### src/rtl/cpu_run_pkg.sv
// cpu_run_pkg
// Shared types and helpers for the cpu_run_ctrl slice.
//   run_state_t : run controller FSM state (IDLE, RST, RUN)
//   sat_inc     : saturating increment on a 64-bit container; callers
//                 zero-extend their counter and limit, then truncate back.
package cpu_run_pkg;

  typedef enum logic [1:0] {
    IDLE = 2'd0,
    RST  = 2'd1,
    RUN  = 2'd2
  } run_state_t;

  function automatic logic [63:0] sat_inc(input logic [63:0] val,
                                          input logic [63:0] lim);
    return (val >= lim) ? lim : val + 64'd1;
  endfunction

endpackage

### src/rtl/cpu_run_ctrl_halt_detect.sv
// halt_detect
// Watches the core PC while a run is active and flags program completion
// once the PC has sat on halt_pc for HALT_STABLE consecutive cycles.
// Ports:
//   clk, reset   : clock, asynchronous active-low reset
//   en           : high while the controller is in RUN; low clears the count
//   cpu_pc       : current PC from the core
//   halt_pc      : PC value of the program's final self-loop
//   halted       : combinational, high in the cycle the count reaches
//                  HALT_STABLE
module halt_detect
  import cpu_run_pkg::*;
#(
  parameter int PC_W        = 32,
  parameter int HALT_STABLE = 4
) (
  input  logic            clk,
  input  logic            reset,
  input  logic            en,
  input  logic [PC_W-1:0] cpu_pc,
  input  logic [PC_W-1:0] halt_pc,
  output logic            halted
);

  localparam int SW = $clog2(HALT_STABLE + 1);
  localparam logic [SW-1:0] STAB_LIM = SW'(HALT_STABLE);

  logic [SW-1:0] stab_q;
  logic [SW-1:0] stab_d;

  // halted looks at the value the counter is about to take, so a PC that
  // first matches in cycle n ends the run in cycle n+HALT_STABLE-1.
  always_comb begin
    stab_d = '0;
    if (en && (cpu_pc == halt_pc)) begin
      stab_d = SW'(sat_inc(64'(stab_q), 64'(STAB_LIM)));
    end
    halted = en && (stab_d == STAB_LIM);
  end

  always_ff @(posedge clk or negedge reset) begin
    if (!reset) begin
      stab_q <= '0;
    end else begin
      stab_q <= stab_d;
    end
  end

endmodule

### src/rtl/cpu_run_ctrl.sv
// cpu_run_ctrl
// Run controller for the mips core: holds the core in reset for RST_CYCLES,
// releases it, detects completion by a stable halt PC, bounds each run by
// cfg_max_cycles and repeats the program NUM_RUNS times, flagging any run
// whose cycle count differs from run 0.
// Ports:
//   clk, reset      : clock, asynchronous active-low reset
//   start           : one-cycle run request, honoured only in IDLE
//   abort           : abandon the sequence (wins over start and run end)
//   cfg_max_cycles  : per-run cycle budget, 0 = unlimited
//   halt_pc, cpu_pc : halt address and live core PC
//   core_reset      : registered active-high reset to the core
//   busy            : high in RST and RUN
//   done            : one-cycle pulse after the final run ends
//   timeout         : sticky, some run hit the budget
//   mismatch        : sticky, a run's count differed from run 0
//   cycles          : cycle count of the most recent completed run
//   run_idx         : index of the current/last run
//   state_dbg       : current FSM state, for observation only
//
// Handshake: start is a level sampled on each rising edge; it is acted on
// only when the FSM is in IDLE and abort is low, otherwise it is dropped.
module cpu_run_ctrl
  import cpu_run_pkg::*;
#(
  parameter int RST_CYCLES  = 2,
  parameter int NUM_RUNS    = 1,
  parameter int HALT_STABLE = 4,
  parameter int PC_W        = 32,
  parameter int CNT_W       = 32
) (
  input  logic                            clk,
  input  logic                            reset,
  input  logic                            start,
  input  logic                            abort,
  input  logic [CNT_W-1:0]                cfg_max_cycles,
  input  logic [PC_W-1:0]                 halt_pc,
  input  logic [PC_W-1:0]                 cpu_pc,
  output logic                            core_reset,
  output logic                            busy,
  output logic                            done,
  output logic                            timeout,
  output logic                            mismatch,
  output logic [CNT_W-1:0]                cycles,
  output logic [$clog2(NUM_RUNS+1)-1:0]   run_idx,
  output run_state_t                      state_dbg
);

  localparam int IDX_W = $clog2(NUM_RUNS + 1);
  localparam int RW    = $clog2(RST_CYCLES + 1);
  localparam logic [IDX_W-1:0] LAST_IDX = IDX_W'(NUM_RUNS - 1);
  localparam logic [RW-1:0]    RST_LAST = RW'(RST_CYCLES - 1);
  localparam logic [CNT_W-1:0] CNT_MAX  = {CNT_W{1'b1}};

  run_state_t       state_q;
  run_state_t       state_d;
  logic [RW-1:0]    rst_cnt_q;
  logic [CNT_W-1:0] run_cnt_q;
  logic [CNT_W-1:0] run_cnt_inc;
  logic [CNT_W-1:0] ref_q;
  logic             halted;
  logic             tmo_hit;
  logic             run_end;

  halt_detect #(
    .PC_W        (PC_W),
    .HALT_STABLE (HALT_STABLE)
  ) u_halt_detect (
    .clk     (clk),
    .reset   (reset),
    .en      (state_q == RUN),
    .cpu_pc  (cpu_pc),
    .halt_pc (halt_pc),
    .halted  (halted)
  );

  assign state_dbg = state_q;

  // Next-state logic. abort beats every other event in RST and RUN.
  always_comb begin
    state_d     = state_q;
    run_cnt_inc = CNT_W'(sat_inc(64'(run_cnt_q), 64'(CNT_MAX)));
    tmo_hit     = (state_q == RUN) && (cfg_max_cycles != '0) &&
                  (run_cnt_inc == cfg_max_cycles);
    run_end     = (state_q == RUN) && !abort && (halted || tmo_hit);
    unique case (state_q)
      IDLE: begin
        if (start && !abort) state_d = RST;
      end
      RST: begin
        if (abort)                        state_d = IDLE;
        else if (rst_cnt_q == RST_LAST)   state_d = RUN;
      end
      RUN: begin
        if (abort)        state_d = IDLE;
        else if (run_end) state_d = (run_idx == LAST_IDX) ? IDLE : RST;
      end
      default: state_d = IDLE;
    endcase
  end

  always_ff @(posedge clk or negedge reset) begin
    if (!reset) begin
      state_q <= IDLE;
    end else begin
      state_q <= state_d;
    end
  end

  // Counters, flags and registered outputs. Outputs are derived from the
  // next state so they line up with the state they describe.
  always_ff @(posedge clk or negedge reset) begin
    if (!reset) begin
      core_reset <= 1'b1;
      busy       <= 1'b0;
      done       <= 1'b0;
      timeout    <= 1'b0;
      mismatch   <= 1'b0;
      cycles     <= '0;
      run_idx    <= '0;
      rst_cnt_q  <= '0;
      run_cnt_q  <= '0;
      ref_q      <= '0;
    end else begin
      core_reset <= (state_d != RUN);
      busy       <= (state_d != IDLE);
      done       <= 1'b0;

      if ((state_q == RST) && (state_d == RST)) rst_cnt_q <= rst_cnt_q + 1'b1;
      else                                      rst_cnt_q <= '0;

      if ((state_q == RUN) && (state_d == RUN)) run_cnt_q <= run_cnt_inc;
      else                                      run_cnt_q <= '0;

      if ((state_q == IDLE) && (state_d == RST)) begin
        timeout  <= 1'b0;
        mismatch <= 1'b0;
        run_idx  <= '0;
      end

      if (run_end) begin
        cycles <= run_cnt_inc;
        // Halt wins a same-cycle tie, so only a pure budget hit is a timeout.
        if (!halted) timeout <= 1'b1;
        if (run_idx == '0)              ref_q    <= run_cnt_inc;
        else if (run_cnt_inc != ref_q)  mismatch <= 1'b1;
        if (run_idx == LAST_IDX) done    <= 1'b1;
        else                     run_idx <= run_idx + 1'b1;
      end
    end
  end

endmodule

### config.mk
export PLATFORM = ihp-sg13g2
export DESIGN_NAME = cpu_run_ctrl
export DESIGN_NICKNAME = d
export VERILOG_FILES = /design/src/rtl/cpu_run_pkg.sv /design/src/rtl/cpu_run_ctrl_halt_detect.sv /design/src/rtl/cpu_run_ctrl.sv
export SDC_FILE = /design/constraint.sdc
export NUM_CORES = 1
export LEC_CHECK = 0
export ABC_AREA = 1
export BUFFER_PORTS_ARGS = -buffer_cell sg13g2_buf_2
export CORE_MARGIN = 20
export CORE_UTILIZATION = 63
export CTS_CLUSTER_SIZE = 5
export DETAILED_ROUTE_END_ITERATION = 8
export PLACE_DENSITY = 0.88
export SLEW_MARGIN = 15
export SYNTH_ARGS = -nofsm -noshare
export SYNTH_HDL_FRONTEND = slang
export SYNTH_SLANG_ARGS = --single-unit
### constraint.sdc
create_clock -name clk -period 6.1 [get_ports clk]
set_input_delay 0.61 -clock clk [delete_from_list [all_inputs] [get_ports clk]]
set_output_delay 0.61 -clock clk [all_outputs]
set_load 0.02 [all_outputs]
# Yosys cells after proc, flatten, opt, wreduce, memory -nomap -nowiden
# Cells that the tools add are included.
word_totals:
  ff_bits: 109
  in_bits: 100
  output_inout_bits: 40
  elab_cells: 69
classes:
  addsub: 4
  magnitude_cmp: 2
  n_eq_ne: 10
  muxes: 24
  n_bitwise: 1
  n_reduce_logical: 16
ops:
  columns: ["cell", "n"]
  rows:
  - ["$eq 32x32->1", 2]
  - ["$mux 32", 2]
  - ["$add 32x1->32 const B", 1]
  - ["$ge 32x32->1 const B", 1]
  - ["$ne 32x32->1", 1]
  - ["$reduce_bool 32->1", 1]
  - ["$mux 1", 13]
  - ["$mux 2", 6]
  - ["$logic_and 1x1->1", 10]
  - ["$eq 2x1->1 const B", 3]
  - ["$mux 3", 2]
  - ["$pmux 2 s3", 1]
  - ["$eq 2x2->1 const B", 2]
  - ["$add 3x1->3 const B", 1]
  - ["$eq 3x3->1 const B", 1]
  - ["$ge 3x3->1 const B", 1]
  - ["$add 2x1->2 const B", 1]
  - ["$logic_not 2->1", 1]
  - ["$ne 2x2->1 const B", 1]
  - ["$reduce_and 2->1", 1]
  - ["$reduce_bool 2->1", 1]
  - ["$add 1x1->1 const B", 1]
  - ["$logic_not 1->1", 1]
  - ["$logic_or 1x1->1", 1]
  - ["$not 1->1", 1]

# Depth between registers and ports, before layout
# Gate-level depths: netlist (run 1).
logic_depth:
  depth_word: 16
  mapped_depth: 32
  depth_no_buf: 26

# By module
# Synthesis (run 1) repeated with hierarchy kept, for this count alone.
hier_totals:
  cells_unflattened: 930
  area_unflattened_um2: 12440.9
modules_own_cells:
  columns: ["module", "n_inst", "cells_each", "area_each_um2", "seq_area_each_um2"]
  rows:
  - ["cpu_run_ctrl", 1, 798, 11241.7, 5192.8]
  - ["halt_detect", 1, 132, 1199.2, 147.0]

# Worst setup path after synthesis (run 1)
# OpenSTA, ideal clock, no wires.
synth_path:
  path_kind: "reg-to-reg"
  start: "reg run_cnt_q[0]"
  end: "reg ref_q[28]"
  setup_ps: 119
  t_arrival_ps: 3522
  required_time_ps: 5981
  setup_slack_ps: 2459
  path_stages_with_launch: 32
  n_path_buf: 7
  synth_period_minus_slack_ps: 3641
  cell_sequence: "dfrbpq_1 -> nand2_2 -> nor3_2 -> nand4_1 -> nor3_2 -> nand4_1 -> nor3_2 -> nand4_1 -> nor3_2 -> nand4_1 -> nor3_2 -> nand4_1 -> buf_4 -> nor3_2 -> nand4_1 -> buf_4 -> buf_8 -> buf_8 -> nand2_2 -> xnor2_1 -> nand2_1 -> nor2_1 -> nand2_1 -> nor2_2 -> nand2_2 -> nand2_2 -> buf_8 -> nand3_1 -> buf_4 -> buf_8 -> nand2_2 -> nand2_2"
synth_via:
  elab_chain_cells: 7
  word_cells_on_any_way: 8
  cone_classes: "add/sub: 1; order compare: 1; eq/ne: 1; mux: 1; reduce/logical: 4"
synth_rtl:
  columns: ["element", "line_no", "rtl"]
  rows:
  - ["start: declaration", "cpu_run_ctrl.sv:58", "logic [CNT_W-1:0] run_cnt_q;"]
  - ["start signal: assignment", "cpu_run_ctrl.sv:132", "if ((state_q == RUN) && (state_d == RUN)) run_cnt_q <= run_cnt_inc;"]
  - ["$add 32x1->32 / $ge 32x32->1 (equally long branches)", "cpu_run_pkg.sv:16", "return (val >= lim) ? lim : val + 64'd1;"]
  - ["$mux 32 *", "cpu_run_pkg.sv:16", null]
  - ["$eq 32x32->1", "cpu_run_ctrl.sv:84", "(run_cnt_inc == cfg_max_cycles);"]
  - ["$logic_and 1x1->1", "cpu_run_ctrl.sv:83", "tmo_hit = (state_q == RUN) && (cfg_max_cycles != '0) &&"]
  - ["$logic_or 1x1->1", "cpu_run_ctrl.sv:85", "run_end = (state_q == RUN) && !abort && (halted || tmo_hit);"]
  - ["$logic_and 1x1->1", "cpu_run_ctrl.sv:85", null]
  - ["$reduce_and 2->1 (no source line)", null, null]
  - ["end signal: assignment", "cpu_run_ctrl.sv:145", "if (run_idx == '0) ref_q <= run_cnt_inc;"]
  - ["end: declaration", "cpu_run_ctrl.sv:60", "logic [CNT_W-1:0] ref_q;"]
# Mark *: on every way between the ends. The rest lies on a longest branch, timed or not.
# A chain may end at the register's enable or synchronous reset.

# Final worst setup path (run 1)
layout_path:
  start: "reg run_cnt_q[0]"
  end: "reg ref_q[31]"
# Same word-level chain as after synthesis.

==> run summary, run 1 <==
Fmax = 180 MHz
Clk root buf = buf_8
Hold WS = 268 ps
Hold Startpoint = u_halt_detect.stab_q[2]$_DFF_PN0_
Wire per inst = 27.7 um
Static leakage = 486 nW
Final Instance Area = 16,000 um^2
Worst Skew = 6.15 ps
CTS Hold Bufs = 0
Fin crit share = 91.1%
Worst Hold Path Cells = 1
Yosys warning total = 1
Max_slew headroom = 82.9%
WP data required = 6280 ps
#FFs+latches synth = 109
Sink Count = 109
CP startpoint kind = register
Total negative slack = 0 ps
Post-CTS sizing = 0
Initial DRC Count = 641
Tmin final = 5550 ps
Routed vias = 8,023
Max-Cap Viols = 0
R2r worst-path depth = 30
CP bufs+invs = 6
Clock Latency Late Sink = 300 ps
Failing checks = fanout limit
Final hold violation count = 0
CTS Buf Count = 17
DRC Markers = 0
Post-placement cell area = 15,200 um^2
Gpl congestion = 0.621
WHS Endpoint = u_halt_detect.stab_q[0]$_DFF_PN0_
Clock transition at path regs = 30 ps
Worst setup EP type = register
Worst EP arrival = 5740 ps
Io pins = 140
Die width = 190 um
Critical Path Fanout Max = 8
Setup slack at placement = 834 ps
Critical R2R Capture = ref_q[31]$_DFFE_PN0P_
Crit path kind = register to register
Worst-Margin Slew = 429 ps
CP max stage delay = 410 ps
Fin worst setup slack = 546 ps
GRT Total Usage = 12.9%
Final nets = 1,357
Number of port buffers = 139
Metal2 wire length = 16,400 um
R2r setup slk = 550 ps
Slew Viols, Final = 0
Post-CTS setup buffers = 0
Post-synthesis sequential area ratio = 37.5%
Initial DRT Pass Iterations = 5
Worst r2r src = run_cnt_q[0]$_DFF_PN0_
Overflow left after global routing = 0
Maximum vdd drop = 8.92 mV
Ratio of cells with drive above 1 in the final layout = 20.2%
Crit-path leading delay family = simple AND/OR/NAND/NOR gates
Vias in the first global route = 7,863
P&R area growth vs syn = 11.9%
Yosys cell types = 32
# diodes = 0
Post-route ant nets = 0
Slowest CP cell = nand4_1
Syn_area_per_cell = 13.2 um^2
CTS tree = done
Largest net degree at the start of global routing = 17
Final Util = 72.0%
Dpl hpwl = 28,800 um
Die area = 36,300 um^2
Ys flop type = dfrbpq_1
Routed wl Metal3 = 15,700 um
Die Y-Extent = 190 um
Post-Syn Instances = 1,076
Initial antenna violation count = 0
Status = finished, violations left
Max clock buf depth = 2
# rows = 39
HP Class = register to register
Via density = 6.38
Core area = 22,100 um^2
Final Setup Violations = 0
Mapped Nets = 1,176
WL final = 34,800 um
H-Tree Depth = 4
Max-fanout violation count = 1
Initial Util = 64.3%
Pwr dens = 105 nW/um^2
Metal4 wire len = 2730 um
Global-route wire length before repair = 53,300 um
RSZ-0062 raised after global routing = no
Tapcells = 0
Synthesized area = 14,300 um^2
-- cell usage after synthesis (2+ instances only) --
cell type  number  area share, %
inv_1         147            5.6
buf_16          7            2.2
a21o_1          3           0.27
nor3_2          7           0.80
nand2_1       189            9.6
nand4_1        62            4.7
nand3b_1        2           0.18
buf_1           5           0.25
nor2_2          3           0.23
dfrbpq_1      109             37
a221oi_1        2           0.20
nor2_1        132            6.7
and2_1          5           0.32
a22oi_1        21            1.6
nor4_1         22            1.7
o21ai_1        57            3.6
xor2_1         14            1.4
buf_8           7            1.2
nor2b_1        10           0.64
inv_2           2           0.10
xnor2_1        56            5.7
nand2_2        86            6.6
nand2b_1       25            1.6
nand3_1        43            2.7
buf_4          14            1.4
buf_2           2           0.13
and3_1          2           0.18
a21oi_1        23            1.5
nor3_1         16            1.0
-- worst register-to-register path, delay by kind of cell, from the launching register on --
kind	cells	stage delay (ps)
buffers and inverters	6	1050
and+or+nand+nor	24	4130
DFF	1	240
-- layout by cell type (no fill, tap or decap), types with 16 or more instances in the layout --
master	n
a21oi_1	23
a22oi_1	21
buf_1	59
buf_16	16
buf_2	139
dfrbpq_1	109
inv_1	150
nand2_1	189
nand2_2	86
nand2b_1	25
nand3_1	43
nand4_1	62
nor2_1	132
nor3_1	16
nor4_1	22
o21ai_1	57
xnor2_1	56
-- report_power, final --
part,switching (mW),internal [mW]
Clock,0.198,0.394
Sequential,0.00120,0.970
Combinational,0.0684,0.0443
-- state kept, by name, summed over array words and instances, names as in the netlist --
name                  cells
cycles                   32
rst_cnt_q                 2
done                      1
run_cnt_q                32
state_dbg                 2
core_reset                1
ref_q                    32
u_halt_detect.stab_q      3
timeout                   1
busy                      1
mismatch                  1
run_idx                   1
-- kinds of logic (layout without fill, tap and decap cells) --
group / Yosys count / count (layout) / synth area share (%)
AND/OR/NAND/NOR: 606 / 606 / 37.2
buffers and inverters: 185 / 367 / 11.0
flip-flops: 109 / 109 / 37.5
AO/OA/AOI/OAI: 106 / 106 / 7.16
XOR/XNOR: 70 / 70 / 7.13
-- worst max path at each step --
stage | startpoint | to | slack (ps) | cells past startpoint
2_1_floorplan | run_cnt_q[0]$_DFF_PN0_ | ref_q[28]$_DFFE_PN0P_ | 2460 | 31
3_3_place_gp | run_cnt_q[0]$_DFF_PN0_ | ref_q[31]$_DFFE_PN0P_ | 1310 | 30
3_5_place_dp | run_cnt_q[0]$_DFF_PN0_ | ref_q[31]$_DFFE_PN0P_ | 830 | 30
4_1_cts | run_cnt_q[0]$_DFF_PN0_ | ref_q[31]$_DFFE_PN0P_ | 740 | 30
5_1_grt | run_cnt_q[0]$_DFF_PN0_ | ref_q[31]$_DFFE_PN0P_ | 8 | 30
6_report | run_cnt_q[0]$_DFF_PN0_ | ref_q[31]$_DFFE_PN0P_ | 550 | 30
-- stage by stage --
stage | std cells | power (mW)
final | 1258 | 1.68
after global routing | 1258 | 1.72
after CTS | 1258 | 1.68
after detailed placement | 1238 | 1.09
after global placement | 1238 | 1.09
after floorplan | 1076 | 1.03
-- layout make-up --
class | count | area, um^2
Multi-Input combinational cell | 782 | 7340
Fill cell | 1035 | 6200
Timing Repair Buffer | 198 | 1690
Clock inverter | 3 | 16.3
Sequential cell | 109 | 5340
Clock buffer | 17 | 749
Inverter | 149 | 815
-- per-layer routing --
layer	global-route usage [%]	part of all wire (%)	vias to the layer above
Metal5	0	0.14	-
Metal4	0.668	7.8	14
Metal3	20.9	45	455
Metal2	31.5	47	3639
Metal1	-	-	3915
(Power assumes the default switching activity.)
==> run 2, diff against run 1 <==
==> constraint.sdc (replaced) <==
create_clock -name clk -period 6.1 [get_ports clk]
set_input_delay 0 -clock clk [delete_from_list [all_inputs] [get_ports clk]]
set_output_delay 0 -clock clk [all_outputs]
set_load 0.02 [all_outputs]
==> run summary, run 2 (synthesized netlist as in run 1, its figures left out) <==
Filler Cell Count = 1,032 (was 1,035)
RSZ-0062 raised after global routing = no (unchanged)
Tmin final = 5510 ps (was 5550 ps)
Max-fanout violation count = 1 (unchanged)
Critical path origin = run_cnt_q[0]$_DFF_PN0_ (unchanged)
Worst r2r src = run_cnt_q[0]$_DFF_PN0_ (unchanged)
# diodes = 0 (unchanged)
Vias in the first global route = 7,872 (was 7,863)
Max_slew headroom = 83.0% (was 82.9%)
Total negative slack = 0 ps (unchanged)
Maximum vdd drop = 8.93 mV (was 8.92 mV)
CP bufs+invs = 6 (unchanged)
Crit-path leading delay family = simple AND/OR/NAND/NOR gates (unchanged)
Number of port buffers = 139 (unchanged)
Die area = 36,300 um^2 (unchanged)
Worst setup EP type = register (unchanged)
WP data required = 6280 ps (about the same)
Max clock buf depth = 2 (unchanged)
Final nets = 1,359 (was 1,357)
CP max stage delay = 410 ps (about the same)
Critical R2R Capture = ref_q[31]$_DFFE_PN0P_ (unchanged)
Total stage count of the critical path = 30 (unchanged)
R2r setup slk = 590 ps (was 550 ps)
Global-route wire length before repair = 53,500 um (was 53,300 um)
Via density = 6.38 (about the same)
DRC Markers = 0 (unchanged)
CP startpoint kind = register (unchanged)
Initial DRT Pass Iterations = 5 (unchanged)
P&R area growth vs syn = 12.2% (was 11.9%)
Worst EP arrival = 5700 ps (was 5740 ps)
Initial DRC Count = 614 (was 641)
Clk root buf = buf_8 (unchanged)
Pwr dens = 105 nW/um^2 (about the same)
Largest net degree at the start of global routing = 17 (unchanged)
Wire per inst = 27.7 um (about the same)
Ratio of cells with drive above 1 in the final layout = 20.2% (about the same)
Io pins = 140 (unchanged)
Initial Util = 64.3% (unchanged)
Tapcells = 0 (unchanged)
Dpl hpwl = 28,800 um (unchanged)
Worst-Margin Slew = 426 ps (was 429 ps)
Worst Hold Path Cells = 4 (was 1)
Most frequent cells in the layout = 189 x nand2_1, 150 x inv_1, 139 x buf_2, 132 x nor2_1, 109 x dfrbpq_1 (unchanged)
Core area = 22,100 um^2 (unchanged)
Clock Latency Late Sink = 300 ps (about the same)
Clock transition at path regs = 30 ps (about the same)
Initial antenna violation count = 0 (unchanged)
Overflow left after global routing = 0 (unchanged)
H-Tree Depth = 4 (unchanged)
Post-CTS sizing = 0 (unchanged)
Fin crit share = 90.4% (was 91.1%)
Worst Skew = 5.95 ps (was 6.15 ps)
Slowest CP cell = nand4_1 (unchanged)
Pwr Total = 1.68 mW (about the same)
Setup crit end = ref_q[31]$_DFFE_PN0P_ (unchanged)
WL final = 34,900 um (was 34,800 um)
CTS Buf Count = 17 (unchanged)
Critical Path Fanout Max = 8 (unchanged)
Top flop regs = cycles x32, ref_q x32, run_cnt_q x32 (unchanged)
Final hold violation count = 0 (unchanged)
Status = finished, violations left (unchanged)
Fmax = 181 MHz (was 180 MHz)
Crit path kind = register to register (unchanged)
Max-Cap Viols = 0 (unchanged)
Failing checks = fanout limit (unchanged)
Die Y-Extent = 190 um (unchanged)
Most common cell after layout, fill and taps aside = nand2_1 (unchanged)
Slew Viols, Final = 0 (unchanged)
HP Class = input port to register (was register to register)
Die width = 190 um (unchanged)
Sink Count = 109 (unchanged)
R2r worst-path depth = 30 (unchanged)
Gpl congestion = 0.621 (unchanged)
# rows = 39 (unchanged)
CTS tree = done (unchanged)
Static leakage = 485 nW (was 486 nW)
Routed vias = 8,035 (was 8,023)
Final Setup Violations = 0 (unchanged)
GRT Total Usage = 13.0% (was 12.9%)
Post-route ant nets = 0 (unchanged)
==> run 2: cell count changes in the layout (fill, tap and decap cells not counted) <==
cell	delta
dlygate4sd3_1	+2
==> run 2: cell type report <==
class | count | area [um^2] | share of cell area, %
clock inverter | 3 | 16.3 | 0.102
sequential | 109 | 5340 | 33.4
clock buffer | 17 | 749 | 4.69
multi-input combinational | 782 | 7340 | 45.9
inverter | 149 | 815 | 5.10
timing repair buffer | 200 | 1720 | 10.8
==> run 2: routing by layer <==
metal | routed length, um | global-route usage, % | vias up | part of all wire [%]
Metal5 | 53 | 0 | - | 0.15
Metal4 | 2830 | 0.668 | 14 | 8.1
Metal3 | 15700 | 20.9 | 447 | 45
Metal2 | 16300 | 31.6 | 3650 | 47
Metal1 | - | - | 3924 | -
==> run 2: metrics by stage <==
step / cells / utilization [%] / instance area (um^2) / worst slack [ps] / hold slack, ps
floorplan: 1076 / - / 14300 / 2460 / 97.0
global placement: 1238 / 68.6 / 15200 / 1310 / 226
detailed placement: 1238 / 68.6 / 15200 / 834 / 225
CTS: 1260 / 72.2 / 16000 / 740 / 17.2
global route: 1260 / 72.2 / 16000 / 8.16 / 47.0
finish: 1260 / 72.2 / 16000 / 586 / 37.8
==> run 2: how the worst min path moves through the flow <==
| stage | end | slack [ps] | startpoint |
|---|---|---|---|
| 5_1_grt | state_dbg[0]$_DFF_PN0_ | 50 | start |
| 3_5_place_dp | run_cnt_q[17]$_DFF_PN0_ | 220 | reset |
| 6_report | state_dbg[0]$_DFF_PN0_ | 40 | start |
| 2_1_floorplan | busy$_DFF_PN0_ | 100 | reset |
| 3_3_place_gp | run_cnt_q[17]$_DFF_PN0_ | 230 | reset |
| 4_1_cts | state_dbg[0]$_DFF_PN0_ | 20 | start |
==> run 2: repair_timing <==
action	CTS	global route
setup buffers	0	0
hold buffers	2	0
endpoints found under the hold margin	6	0
==> run 2: tightest hold or removal path: stages <==
cell and delay, ps:
buf_2 60, and3_1 100, a21oi_1 70, nand2_1 60
==> run 2: report_power, final <==
part           internal, mW  total (mW)  switching (mW)
combinational        0.0450       0.114          0.0686
sequential            0.970       0.972         0.00127
clock                 0.394       0.594           0.200
total                  1.41        1.68           0.270
==> run 3, diff against run 2 <==
--- a/config.mk
+++ b/config.mk
@@ -8,10 +8,9 @@
 export ABC_AREA = 1
 export BUFFER_PORTS_ARGS = -buffer_cell sg13g2_buf_2
 export CORE_MARGIN = 20
-export CORE_UTILIZATION = 63
+export CORE_UTILIZATION = 30
 export CTS_CLUSTER_SIZE = 5
 export DETAILED_ROUTE_END_ITERATION = 8
-export PLACE_DENSITY = 0.88
 export SLEW_MARGIN = 15
 export SYNTH_ARGS = -nofsm -noshare
 export SYNTH_HDL_FRONTEND = slang
==> run summary, run 3 (synthesized netlist as in run 1, its figures left out) <==
Status = finished, violations left (unchanged)
Failing checks = fanout limit (unchanged)
Slowest CP cell = nand4_1 (unchanged)
WL final = 37,200 um (was 34,900 um)
Final Setup Violations = 0 (unchanged)
Die Y-Extent = 258 um (was 190 um)
Clock Latency Late Sink = 300 ps (about the same)
Max-Cap Viols = 0 (unchanged)
Wire per inst = 29.5 um (was 27.7 um)
P&R area growth vs syn = 12.2% (about the same)
Most common cell after layout, fill and taps aside = nand2_1 (unchanged)
Post-route ant nets = 0 (unchanged)
Worst Skew = 4.88 ps (was 5.95 ps)
Static leakage = 1940 nW (was 485 nW)
# diodes = 0 (unchanged)
CTS tree = done (unchanged)
Pwr dens = 106 nW/um^2 (was 105 nW/um^2)
Max_slew headroom = 78.9% (was 83.0%)
DRC Markers = 0 (unchanged)
Most frequent cells in the layout = 189 x nand2_1, 150 x inv_1, 143 x buf_2, 132 x nor2_1, 109 x dfrbpq_1 (was 189 x nand2_1, 150 x inv_1, 139 x buf_2, 132 x nor2_1, 109 x dfrbpq_1)
RSZ-0062 raised after global routing = no (unchanged)
Clock transition at path regs = 30 ps (about the same)
Max clock buf depth = 2 (unchanged)
Core area = 46,000 um^2 (was 22,100 um^2)
Largest net degree at the start of global routing = 17 (unchanged)
Sink Count = 109 (unchanged)
Fin crit share = 90.6% (was 90.4%)
Dpl hpwl = 31,700 um (was 28,800 um)
Pwr Total = 1.69 mW (was 1.68 mW)
CP max stage delay = 500 ps (was 410 ps)
Initial DRT Pass Iterations = 5 (unchanged)
Routed vias = 7,874 (was 8,035)
Io pins = 140 (unchanged)
Maximum vdd drop = 1.40 mV (was 8.93 mV)
Overflow left after global routing = 0 (unchanged)
Final hold violation count = 0 (unchanged)
Total negative slack = 0 ps (unchanged)
Critical Path Fanout Max = 8 (unchanged)
CP startpoint kind = register (unchanged)
Post-CTS sizing = 0 (unchanged)
Max-fanout violation count = 1 (unchanged)
Initial antenna violation count = 0 (unchanged)
Die width = 258 um (was 190 um)
Fmax = 181 MHz (about the same)
Initial Util = 31.0% (was 64.3%)
Clk root buf = buf_8 (unchanged)
Vias in the first global route = 7,645 (was 7,872)
WP data required = 6290 ps (was 6280 ps)
H-Tree Depth = 4 (unchanged)
HP Class = input port to register (unchanged)
# rows = 56 (was 39)
Global-route wire length before repair = 54,900 um (was 53,500 um)
Via density = 6.25 (was 6.38)
Slew Viols, Final = 0 (unchanged)
GRT Total Usage = 7.36% (was 13.0%)
Tmin final = 5520 ps (was 5510 ps)
Top flop regs = cycles x32, ref_q x32, run_cnt_q x32 (unchanged)
Tapcells = 0 (unchanged)
R2r setup slk = 580 ps (was 590 ps)
Worst-Margin Slew = 528 ps (was 426 ps)
Gpl congestion = 0.520 (was 0.621)
Filler Cell Count = 3,061 (was 1,032)
Final nets = 1,359 (unchanged)
Number of port buffers = 139 (unchanged)
Initial DRC Count = 565 (was 614)
Post-CTS setup buffers = 0 (unchanged)
Ratio of cells with drive above 1 in the final layout = 20.5% (was 20.2%)
CTS Buf Count = 17 (unchanged)
Worst EP arrival = 5710 ps (was 5700 ps)
Crit path kind = register to register (unchanged)
Worst setup EP type = register (unchanged)
Die area = 66,500 um^2 (was 36,300 um^2)
CTS Hold Bufs = 2 (unchanged)
run 3: cell count changes in the layout (fill, tap and decap cells not counted):
cell / previous run / this run
buf_1: 59 / 55
buf_2: 139 / 143
run 3: routing by layer:
layer / vias to the layer above / global-route usage [%] / wire, um
Metal1: 3925 / - / -
Metal2: 3657 / 18.4 / 18600
Metal4: 6 / 0.236 / 2350
Metal5: - / 0 / 47
Metal3: 286 / 11.5 / 16200
run 3: worst max-delay path, delay by kind of cell (launching register included):
| kind | cells | cell delay (ps) |
|---|---|---|
| AND/OR/NAND/NOR | 23 | 4000 |
| flip-flops | 1 | 230 |
| buffers and inverters | 5 | 950 |
| XOR/XNOR | 1 | 190 |
run 3: final cells by class:
cell class	count	area, um^2	share of cell area (%)
clock buffer	17	749	4.69
clock inverter	3	16.3	0.102
timing repair buffer	200	1730	10.8
multi-input combinational	782	7340	45.9
sequential	109	5340	33.4
inverter	149	815	5.09
run 3: path summary, 6_finish.rpt:
check | start | end | depth (start not counted)
setup / recovery | run_cnt_q[0]$_DFF_PN0_ | ref_q[15]$_DFFE_PN0P_ | 29
hold / removal | start | state_dbg[0]$_DFF_PN0_ | 4
setup reg to reg | run_cnt_q[0]$_DFF_PN0_ | ref_q[15]$_DFFE_PN0P_ | 29
hold reg to reg | u_halt_detect.stab_q[2]$_DFF_PN0_ | u_halt_detect.stab_q[0]$_DFF_PN0_ | 1
max in group asynchronous | reset | rst_cnt_q[0]$_DFF_PN0_ | 7
min in group asynchronous | reset | run_cnt_q[15]$_DFF_PN0_ | 2
run 3: power by group:
part           internal, mW  total [mW]  switching, mW
combinational        0.0450       0.117         0.0716
clock                 0.395       0.604          0.208
sequential            0.970       0.971        0.00108
total                  1.41        1.69          0.280
run 3: per-stage QoR:
step	cell area [um^2]	hold slack (ps)	setup WS [ps]	utilization, %	cells
2_1_floorplan	14300	97.0	2460	-	1076
3_3_place_gp	15200	222	941	33.0	1238
3_5_place_dp	15200	218	712	33.0	1238
4_1_cts	16000	5.83	662	34.7	1260
5_1_grt	16000	21.9	25.3	34.7	1260
6_report	16000	17.2	576	34.7	1260
